File: src/rtl/matrix_pkg.sv
// Shared types and helpers for the matrix MAC engine.
// Latency: n/a (types, constants and pure functions only).
// Backpressure: n/a.
package matrix_pkg;

    typedef enum logic [2:0] {
        OP_MULTIPLY  = 3'd0,
        OP_ADD       = 3'd1,
        OP_SUBTRACT  = 3'd2,
        OP_TRANSPOSE = 3'd3,
        OP_SCALE     = 3'd4
    } op_e;

    typedef enum logic [1:0] {
        ST_IDLE    = 2'd0,
        ST_COMPUTE = 2'd1,
        ST_DONE    = 2'd2
    } state_e;

    // Bit offset of element (r,c) inside a row-major packed N x N matrix.
    function automatic int elem_offset(input int r, input int c, input int n, input int w);
        return (r * n + c) * w;
    endfunction

    // Opcodes 5..7 are reserved and complete immediately with an error.
    function automatic logic op_is_legal(input logic [2:0] op);
        return (op <= OP_SCALE);
    endfunction

endpackage

File: src/rtl/matrix_mac.sv
// Multiply-accumulate unit: W x W product added to a running accumulator.
// Latency: o_sum is the combinational new sum; the accumulator register updates on the edge.
// Backpressure: none; i_en gates accumulator update, i_clr restarts the sum from zero.
module matrix_mac
    import matrix_pkg::*;
#(
    parameter int N = 4,
    parameter int W = 16
) (
    input  logic         Clk,
    input  logic         nReset,
    input  logic         i_en,
    input  logic         i_clr,
    input  logic [W-1:0] i_a,
    input  logic [W-1:0] i_b,
    output logic [W-1:0] o_sum
);

    // Wide enough to hold N full-width products without overflow.
    localparam int AW = 2 * W + $clog2(N);

    logic [2*W-1:0] w_prod;
    logic [AW-1:0]  w_base;
    logic [AW-1:0]  w_sum;
    logic [AW-1:0]  r_acc;

    assign w_prod = i_a * i_b;
    assign w_base = i_clr ? '0 : r_acc;
    assign w_sum  = w_base + AW'(w_prod);
    assign o_sum  = w_sum[W-1:0];

    // Accumulator register: holds the running sum of the current element.
    always_ff @(posedge Clk or negedge nReset) begin
        if (!nReset) begin
            r_acc <= '0;
        end else if (i_en) begin
            r_acc <= w_sum;
        end
    end

endmodule

File: src/rtl/matrix_mac_engine.sv
// Sequential N x N matrix engine: multiply, add, subtract, transpose, scale.
// Latency: done N*N+1 cycles after accept (N*N*N+1 for multiply, 1 for illegal op).
// Backpressure: ready high only when idle; start while busy is dropped, not queued.
module matrix_mac_engine
    import matrix_pkg::*;
#(
    parameter int N = 4,
    parameter int W = 16
) (
    input  logic             Clk,
    input  logic             nReset,
    input  logic             start,
    input  logic [2:0]       op,
    input  logic [N*N*W-1:0] srcA,
    input  logic [N*N*W-1:0] srcB,
    input  logic [W-1:0]     scalar,
    output logic             ready,
    output logic             done,
    output logic             err,
    output logic [N*N*W-1:0] result
);

    localparam int            CW   = $clog2(N);
    localparam logic [CW-1:0] IMAX = CW'(N - 1);

    state_e          r_state;
    state_e          w_state_nxt;
    logic [2:0]      r_op;
    logic [W-1:0]    r_scalar;
    logic [W-1:0]    r_a   [N][N];
    logic [W-1:0]    r_b   [N][N];
    logic [W-1:0]    r_res [N][N];
    logic [W-1:0]    w_src_a [N][N];
    logic [W-1:0]    w_src_b [N][N];
    logic            r_err;
    logic [CW-1:0]   r_row;
    logic [CW-1:0]   r_col;
    logic [CW-1:0]   r_k;

    logic            w_accept;
    logic            w_legal;
    logic            w_is_mul;
    logic            w_k_last;
    logic            w_col_last;
    logic            w_row_last;
    logic            w_elem_step;
    logic            w_last;
    logic            w_mac_en;
    logic            w_mac_clr;
    logic [W-1:0]    w_mac_a;
    logic [W-1:0]    w_mac_b;
    logic [W-1:0]    w_mac_sum;
    logic [W-1:0]    w_elem;

    // Unpack operand buses and pack the result register onto the output bus.
    for (genvar gr = 0; gr < N; gr++) begin : g_row
        for (genvar gc = 0; gc < N; gc++) begin : g_col
            assign w_src_a[gr][gc] = srcA[elem_offset(gr, gc, N, W) +: W];
            assign w_src_b[gr][gc] = srcB[elem_offset(gr, gc, N, W) +: W];
            assign result[elem_offset(gr, gc, N, W) +: W] = r_res[gr][gc];
        end
    end

    assign w_accept    = start && (r_state == ST_IDLE);
    assign w_legal     = op_is_legal(op);
    assign w_is_mul    = (r_op == OP_MULTIPLY);
    assign w_k_last    = (r_k == IMAX);
    assign w_col_last  = (r_col == IMAX);
    assign w_row_last  = (r_row == IMAX);
    // An element completes every cycle, except in multiply where it takes N products.
    assign w_elem_step = !w_is_mul || w_k_last;
    assign w_last      = w_elem_step && w_col_last && w_row_last;

    assign ready = (r_state == ST_IDLE);
    assign done  = (r_state == ST_DONE);
    assign err   = r_err;

    // State register.
    always_ff @(posedge Clk or negedge nReset) begin
        if (!nReset) begin
            r_state <= ST_IDLE;
        end else begin
            r_state <= w_state_nxt;
        end
    end

    // Next-state logic: illegal ops skip straight to DONE.
    always_comb begin
        w_state_nxt = r_state;
        case (r_state)
            ST_IDLE: begin
                if (w_accept) begin
                    w_state_nxt = w_legal ? ST_COMPUTE : ST_DONE;
                end
            end
            ST_COMPUTE: begin
                if (w_last) begin
                    w_state_nxt = ST_DONE;
                end
            end
            ST_DONE: begin
                w_state_nxt = ST_IDLE;
            end
            default: begin
                w_state_nxt = ST_IDLE;
            end
        endcase
    end

    // Capture operands on accept so later input changes cannot disturb the run.
    always_ff @(posedge Clk or negedge nReset) begin
        if (!nReset) begin
            r_op     <= '0;
            r_scalar <= '0;
            r_a      <= '{default: '0};
            r_b      <= '{default: '0};
        end else if (w_accept) begin
            r_op     <= op;
            r_scalar <= scalar;
            r_a      <= w_src_a;
            r_b      <= w_src_b;
        end
    end

    // Error flag: set by an illegal accept, cleared by the next legal accept.
    always_ff @(posedge Clk or negedge nReset) begin
        if (!nReset) begin
            r_err <= 1'b0;
        end else if (w_accept) begin
            r_err <= !w_legal;
        end
    end

    // Row/column/k walk: k innermost (multiply only), then column, then row.
    always_ff @(posedge Clk or negedge nReset) begin
        if (!nReset) begin
            r_row <= '0;
            r_col <= '0;
            r_k   <= '0;
        end else if (w_accept) begin
            r_row <= '0;
            r_col <= '0;
            r_k   <= '0;
        end else if (r_state == ST_COMPUTE) begin
            if (w_is_mul) begin
                r_k <= w_k_last ? '0 : r_k + CW'(1);
            end
            if (w_elem_step) begin
                r_col <= w_col_last ? '0 : r_col + CW'(1);
                if (w_col_last) begin
                    r_row <= w_row_last ? '0 : r_row + CW'(1);
                end
            end
        end
    end

    // The single MAC serves multiply (A(r,k)*B(k,c) summed over k) and scale (A(r,c)*scalar).
    always_comb begin
        w_mac_en  = (r_state == ST_COMPUTE);
        w_mac_clr = 1'b1;
        w_mac_a   = r_a[r_row][r_col];
        w_mac_b   = r_scalar;
        if (w_is_mul) begin
            w_mac_clr = (r_k == '0);
            w_mac_a   = r_a[r_row][r_k];
            w_mac_b   = r_b[r_k][r_col];
        end
    end

    matrix_mac #(
        .N (N),
        .W (W)
    ) u_mac (
        .Clk    (Clk),
        .nReset (nReset),
        .i_en   (w_mac_en),
        .i_clr  (w_mac_clr),
        .i_a    (w_mac_a),
        .i_b    (w_mac_b),
        .o_sum  (w_mac_sum)
    );

    // Element value for the current (row,col); arithmetic wraps at W bits.
    always_comb begin
        w_elem = w_mac_sum;
        case (r_op)
            OP_ADD:       w_elem = r_a[r_row][r_col] + r_b[r_row][r_col];
            OP_SUBTRACT:  w_elem = r_a[r_row][r_col] - r_b[r_row][r_col];
            OP_TRANSPOSE: w_elem = r_a[r_col][r_row];
            default:      w_elem = w_mac_sum;
        endcase
    end

    // Result register: one element written per completed element step.
    always_ff @(posedge Clk or negedge nReset) begin
        if (!nReset) begin
            r_res <= '{default: '0};
        end else if ((r_state == ST_COMPUTE) && w_elem_step) begin
            r_res[r_row][r_col] <= w_elem;
        end
    end

endmodule

File: config.mk
export PLATFORM = asap7
export DESIGN_NAME = matrix_mac_engine
export DESIGN_NICKNAME = d
export VERILOG_FILES = /design/src/rtl/matrix_pkg.sv /design/src/rtl/matrix_mac.sv /design/src/rtl/matrix_mac_engine.sv
export SDC_FILE = /design/constraint.sdc
export NUM_CORES = 2
export LEC_CHECK = 0
export ABC_AREA = 1
export BUFFER_PORTS_ARGS = -buffer_cell BUFx2_ASAP7_75t_R
export CAP_MARGIN = 20
export CORE_ASPECT_RATIO = 0.9
export CORE_MARGIN = 1
export CORE_UTILIZATION = 59
export CORNER = WC
export DETAILED_ROUTE_END_ITERATION = 16
export PLACE_DENSITY = 0.83
export SLEW_MARGIN = 20
export SYNTH_ARGS = -nofsm -noshare
export SYNTH_HDL_FRONTEND = slang
export SYNTH_SLANG_ARGS = --single-unit
File: constraint.sdc
# times in ps, capacitances in fF
create_clock -name Clk -period 1810 [get_ports Clk]
set_clock_uncertainty 15 [all_clocks]
set_input_delay 543 -clock Clk [delete_from_list [all_inputs] [get_ports Clk]]
set_output_delay 543 -clock Clk [all_outputs]
set_load 2 [all_outputs]
**Yosys cells after proc, flatten, opt, wreduce, memory -nomap -nowiden**

Cells that the tools add are included.

- Shifts and indexed selects: 0
- Multiply operators: 1
- $lt $le $gt $ge: 6
- Reduce and logical (&&, ||, !) cells: 20
- Div/mod/pow operators: 0
- Equal/unequal tests: 10
- Bitwise operators: 3
- Add/sub/neg operators: 6
- Muxes and demuxes: 54

Operators with widths:

| operator | number |
|---|---|
| 64-bit 2-to-1 mux | 9 |
| 64-bit binary-select mux with 2-bit select | 4 |
| 256-bit bitwise mux | 1 |
| 16-bit 2-to-1 mux | 13 |
| 16-bit binary-select mux with 2-bit select | 5 |
| 64-bit demux with 2-bit select | 1 |
| 16-bit case mux with 3 select lines | 1 |
| 34-bit by 32-bit adder with 34-bit output | 1 |
| 34-bit 2-to-1 mux | 1 |
| 16-bit demux with 2-bit select | 1 |
| 16-bit by 16-bit multiplier with 32-bit output | 1 |
| 2-bit 2-to-1 mux | 16 |
| 16-bit adder | 1 |
| 16-bit subtractor | 1 |
| 3-bit greater-or-equal comparator, second input constant | 3 |
| 2-bit NOT with 3-bit output | 3 |
| 2-bit == test, second input constant | 4 |
| 2-bit nonzero test | 4 |
| 2-bit by 1-bit adder with 2-bit output, second input constant | 3 |
| 3-bit by 2-bit == test with 1-bit output, second input constant | 2 |
| 1-bit logical AND | 6 |
| 3-bit by 1-bit < comparator with 1-bit output, second input constant | 2 |
| 2-bit AND reduction | 3 |
| 2-bit zero test | 2 |
| other kinds (11) | 12 |

- RAM bits: 0
- Bits in latches: 0
- Output and inout bits: 259
- Bits in read-only memories: 0
- Memories kept: 0
- Register bits after elaboration: 830

**Logic depth before layout (Yosys ltp)**

- Depth after elaboration: 12
- Depth in mapped cells: 39
- Gate-level depth less buffers: 35

**By module**

Synthesis repeated with hierarchy kept, for this count alone.

- Cell total of the unflattened synthesis: 5784
- Area, all modules: 760.070 sq um

Modules (own cells, without submodules):

| module | area an instance (sq um) | times used | cells an instance | seq. area each (sq um) |
|---|---|---|---|---|
| matrix_mac_engine | 681.717 | 1 | 5081 | 301.748 |
| matrix_mac | 78.353 | 1 | 703 | 6.065 |

**Worst setup path before layout**

No wires, ideal clock.

- Path kind: reg2reg
- Start point: register r_row[0]
- End point: register r_res, in the netlist result[63]
- Arrival time: 1672.0 ps
- Clock period less this slack: 1723.0 ps
- Setup slack: 87.0 ps
- Cell stages (with the launch flop): 35
- Setup time: 36.0 ps
- Path buffers: 3
- Data required time: 1759.0 ps
- Cell sequence: DFFASRHQNx1 -> INVx2 -> NOR2x2 -> BUFx3 -> BUFx2 -> AO22x1 -> AO221x1 -> AND2x2 -> NOR2x1 -> AND3x1 -> INVx1 -> AO21x1 -> AND2x2 -> FAx1 -> FAx1 -> FAx1 -> FAx1 -> INVx1 -> FAx1 -> INVx1 -> FAx1 -> INVx1 -> AOI21x1 -> NOR2x1 -> NOR2x1 -> OAI21x1 -> INVx1 -> OAI21x1 -> NAND2x1 -> XOR2x2 -> NAND2x1 -> AOI21x1 -> BUFx6f -> OAI21x1 -> NAND2x1

- Longest elaborated chain between the ends: 12
- Elaborated cells on any way between the ends: 31
- Those cells by class: 3 x add/sub; 1 x mul; 2 x order compare; 23 x mux; 1 x bitwise; 1 x reduce/logical

Ends and longest elaborated chain:

| item | RTL line | RTL |
|---|---|---|
| from (decl) | matrix_mac_engine.sv:36 | `logic [CW-1:0] r_row;` |
| from (signal assigned) | matrix_mac_engine.sv:151 | `r_row <= w_row_last ? '0 : r_row + CW'(1);` |
| 2-bit NOT with 3-bit output (not written as such) (*) | n/a |  |
| 64-bit binary-select mux with 2-bit select | n/a |  |
| 64-bit 2-to-1 mux (not written as such) (2 in a row) | n/a |  |
| 16-bit binary-select mux with 2-bit select (on tied branches) | n/a |  |
| 16-bit 2-to-1 mux (on tied branches) (2 in a row) | n/a |  |
| 16-bit 2-to-1 mux | matrix_mac_engine.sv:163 | `if (w_is_mul) begin` |
| 16-bit by 16-bit multiplier with 32-bit output | matrix_mac.sv:27 | `assign w_prod = i_a * i_b;` |
| 34-bit by 32-bit adder with 34-bit output | matrix_mac.sv:29 | `assign w_sum = w_base + AW'(w_prod);` |
| 16-bit case mux with 3 select lines | matrix_mac_engine.sv:186 | `case (r_op)` |
| 256-bit bitwise mux (*) | matrix_mac_engine.sv:199 | `r_res[r_row][r_col] <= w_elem;` |
| to (signal, indexed assignment) | matrix_mac_engine.sv:199 |  |
| to (decl) | matrix_mac_engine.sv:32 | `logic [W-1:0] r_res [N][N];` |

Every way passes the cells marked *; elsewhere a longest branch is shown, timed or not. The select of a mux whose other input is x is not followed.
A chain may end at the register's enable or synchronous reset.

**Final worst setup path**

- Start point: register r_row[0]
- End point: register r_res, in the netlist result[175]

The elaborated chain is that of the path after synthesis.

==> flow_metrics.tcl <==
set metrics [dict create \
    antenna_left 0 \
    start_util_pct 59.32 \
    setup_violations 0 \
    hold_viol 0 \
    multi_input_area_um2 374.5 \
    endpoint_kind "flip-flop" \
    rows 125 \
    die_h_um 35.90 \
    hold_buffers 0 \
    die-width_um 39.67 \
    via_count 59510 \
    synth_compound_area_share_pct 25.71 \
    period_share_pct 97.08 \
    crit_arrival_ps 1858 \
    drc 0 \
    grt_max_degree 98 \
    max_freq_mhz 569.1 \
    grt_pass1_vias 51710 \
    crit_path_top_delay_cell "FAx1" \
    die_area_um2 1424 \
    holdWs_ps 71.80 \
    synthesis.area_um2 753.5 \
    final_common_cell "NOR2x1" \
    nets 7774 \
    layout_min_cycle_time_ps 1757 \
    required_ps 1911 \
    synth_cells 5705 \
    status "finished clean" \
    viasPerCell 7.937 \
    cp_common_cell "FAx1" \
    cts_buffers 45 \
    min_path_type "flip-flop to flip-flop" \
    drv_cap 0 \
    clk_pin_slew_ps 27 \
    clockBufferDepth 3 \
    place_congestion 0.6650 \
    numPortBuffers 792 \
    wl_per_cell_um 2.947 \
    h-tree-depth 2 \
    yosysSeqAreaShare_pct 40.85 \
    worst_setup_path_start_kind "flip-flop" \
    synth_seq_cells 812 \
    drt_iter0_drc 2269 \
    grt.overflow.total 0 \
    maxSlewHeadroom_pct 18.23 \
    synth_comb_area_leader "compound AO/OA/AOI/OAI gates" \
    max_stage_delay_ps 130 \
    clock_latency_ps 162 \
    cp_max_fo 22 \
    ff_latch_area_um2 307.8 \
    fillers 6256 \
    yosysWarnings 1 \
    synthAdderAreaFrac_pct 2.527 \
    grt_pass1_wl_um 31490 \
    synth_cell_types 46 \
    grt_usage_pct 18.05 \
    worstSetupPathType "flip-flop to flip-flop" \
    place_hpwl_um 17320 \
    clock-sinks 812 \
    syn_to_final_growth_pct 14.76 \
    n_antenna_cell 0 \
    worst-r2r-setup-slack_ps 53 \
    mostFrequentLayoutCells "NOR2x1, INVx1, BUFx2" \
    worst_slew_pin_slew_ps 261.7 \
    clockRootBuffer "BUFx8" \
    drt_first_pass_iters 5 \
    core_region_area_um2 1270 \
    drive_above_1_share_pct 19.93 \
    avgSynthCellArea_um2 0.1321 \
    yosys.area_share.simple_pct 19.35 \
    yosys.area_share.xor_xnor_pct 2.092 \
    tritoncts "built" \
    routed_wl_um 22090 \
    slew_violations 0 \
    io_pins 793 \
]
## state kept, by name, indices dropped and copies added (netlist names)
name and count:
r_a 256, r_b 256, result 256, r_scalar 16, u_mac.r_acc 16, r_op 3, r_col 2, r_k 2
r_row 2, r_state 2, err 1
## final cells by class
type	count	area share, %
multi-input cells	3573	43.31
flip-flops and latches	812	35.60
repair buffers	962	8.809
inverters	942	4.827
tie cells	812	4.107
clock buffers	69	1.993
well taps	313	1.055
clock inverters	14	0.3069
## cells by family (layout without fill, tap and decap cells)
group,after synthesis,in the layout
compound gates,1759,1759
xor+xnor,98,98
fa+ha+maj,94,94
buf+inv,1319,1987
flops,812,812
other cells,1,812
simple gates,1622,1622
## critical path, delay by kind of cell (launching register included)
kind | cells | cell delay [ps]
AO/OA/AOI/OAI | 9 | 354
XOR/XNOR | 1 | 53
adder cells (fa/ha/maj) | 6 | 564
buffers and inverters | 8 | 320
flip-flops | 1 | 101
AND/OR/NAND/NOR | 9 | 297
## metrics by stage
stage	std cells	worst slack (ps)	utilization [%]	instance area, um^2	TNS [ps]
finish	7497	52.91	68.08	864.8	0
global route	7497	-5.601	68.08	864.8	-23.46
CTS	7477	1.172	67.73	860.3	0
detailed placement	7391	-7.527	66.14	840.1	-45.55
global placement	7379	20.31	66.01	838.5	0
floorplan	6516	87.03	-	789.0	0
## worst paths after layout
check	startpoint	endpoint	cells past startpoint
min in group asynchronous	nReset	r_scalar[5]	1
hold / removal	u_mac.r_acc[15]	u_mac.r_acc[15]	1
setup / recovery	r_row[0]	result[175]	33
hold reg to reg	u_mac.r_acc[15]	u_mac.r_acc[15]	1
setup reg to reg	r_row[0]	result[175]	33
max in group asynchronous	nReset	r_a[119]	3
## Yosys cell counts, drive strengths merged
cell       count  area [um^2]
AND2         123        10.76
AND3          50        4.374
AND4           5       0.5103
AND5           8       0.9331
AO21         777        67.99
AO22         168        22.04
AO221        120        17.50
AO32           3       0.3499
AOI21        226        26.36
AOI211         9        1.575
AOI22         63        9.185
AOI221        10        2.041
BUF          377        29.92
DFFASRHQN    812        307.8
FA            92        18.78
INV          942        41.41
MAJ            2       0.2624
NAND2        289        25.52
NAND3         27        4.330
NOR2        1076        94.60
NOR3          12        1.925
OA21          73        7.450
OA211         22        2.566
OA22          26        3.791
OAI21        183        21.35
OAI22         79        11.52
OR2            5       0.4374
OR3           22        1.925
OR4            3       0.3062
OR5            2       0.2333
TIEHI          1      0.04374
XNOR2         24        3.878
XOR2          74        11.88
## routing by layer
layer / share of wire, % / track usage, % / wire length [um] / vias to the layer above
M1: - / - / - / 20270
M2: 28 / 40.05 / 6149 / 31720
M3: 47 / 35.39 / 10330 / 6595
M4: 21 / 9.667 / 4667 / 893
M5: 4.2 / 4.071 / 925 / 30
M6: 0.095 / 0.01744 / 21 / 2
M7: 0.018 / 0.03138 / 4 / -
## timing repair
item,CTS,global route
gates resized for setup,0,13
setup endpoints to repair,24,37
setup buffers,3,10
endpoints found under the hold margin,0,0
pin swaps,1,8
Power is left out: the tool's default activity adds up to more than one toggle a clock period on the data nets, which glitch-free logic cannot reach.
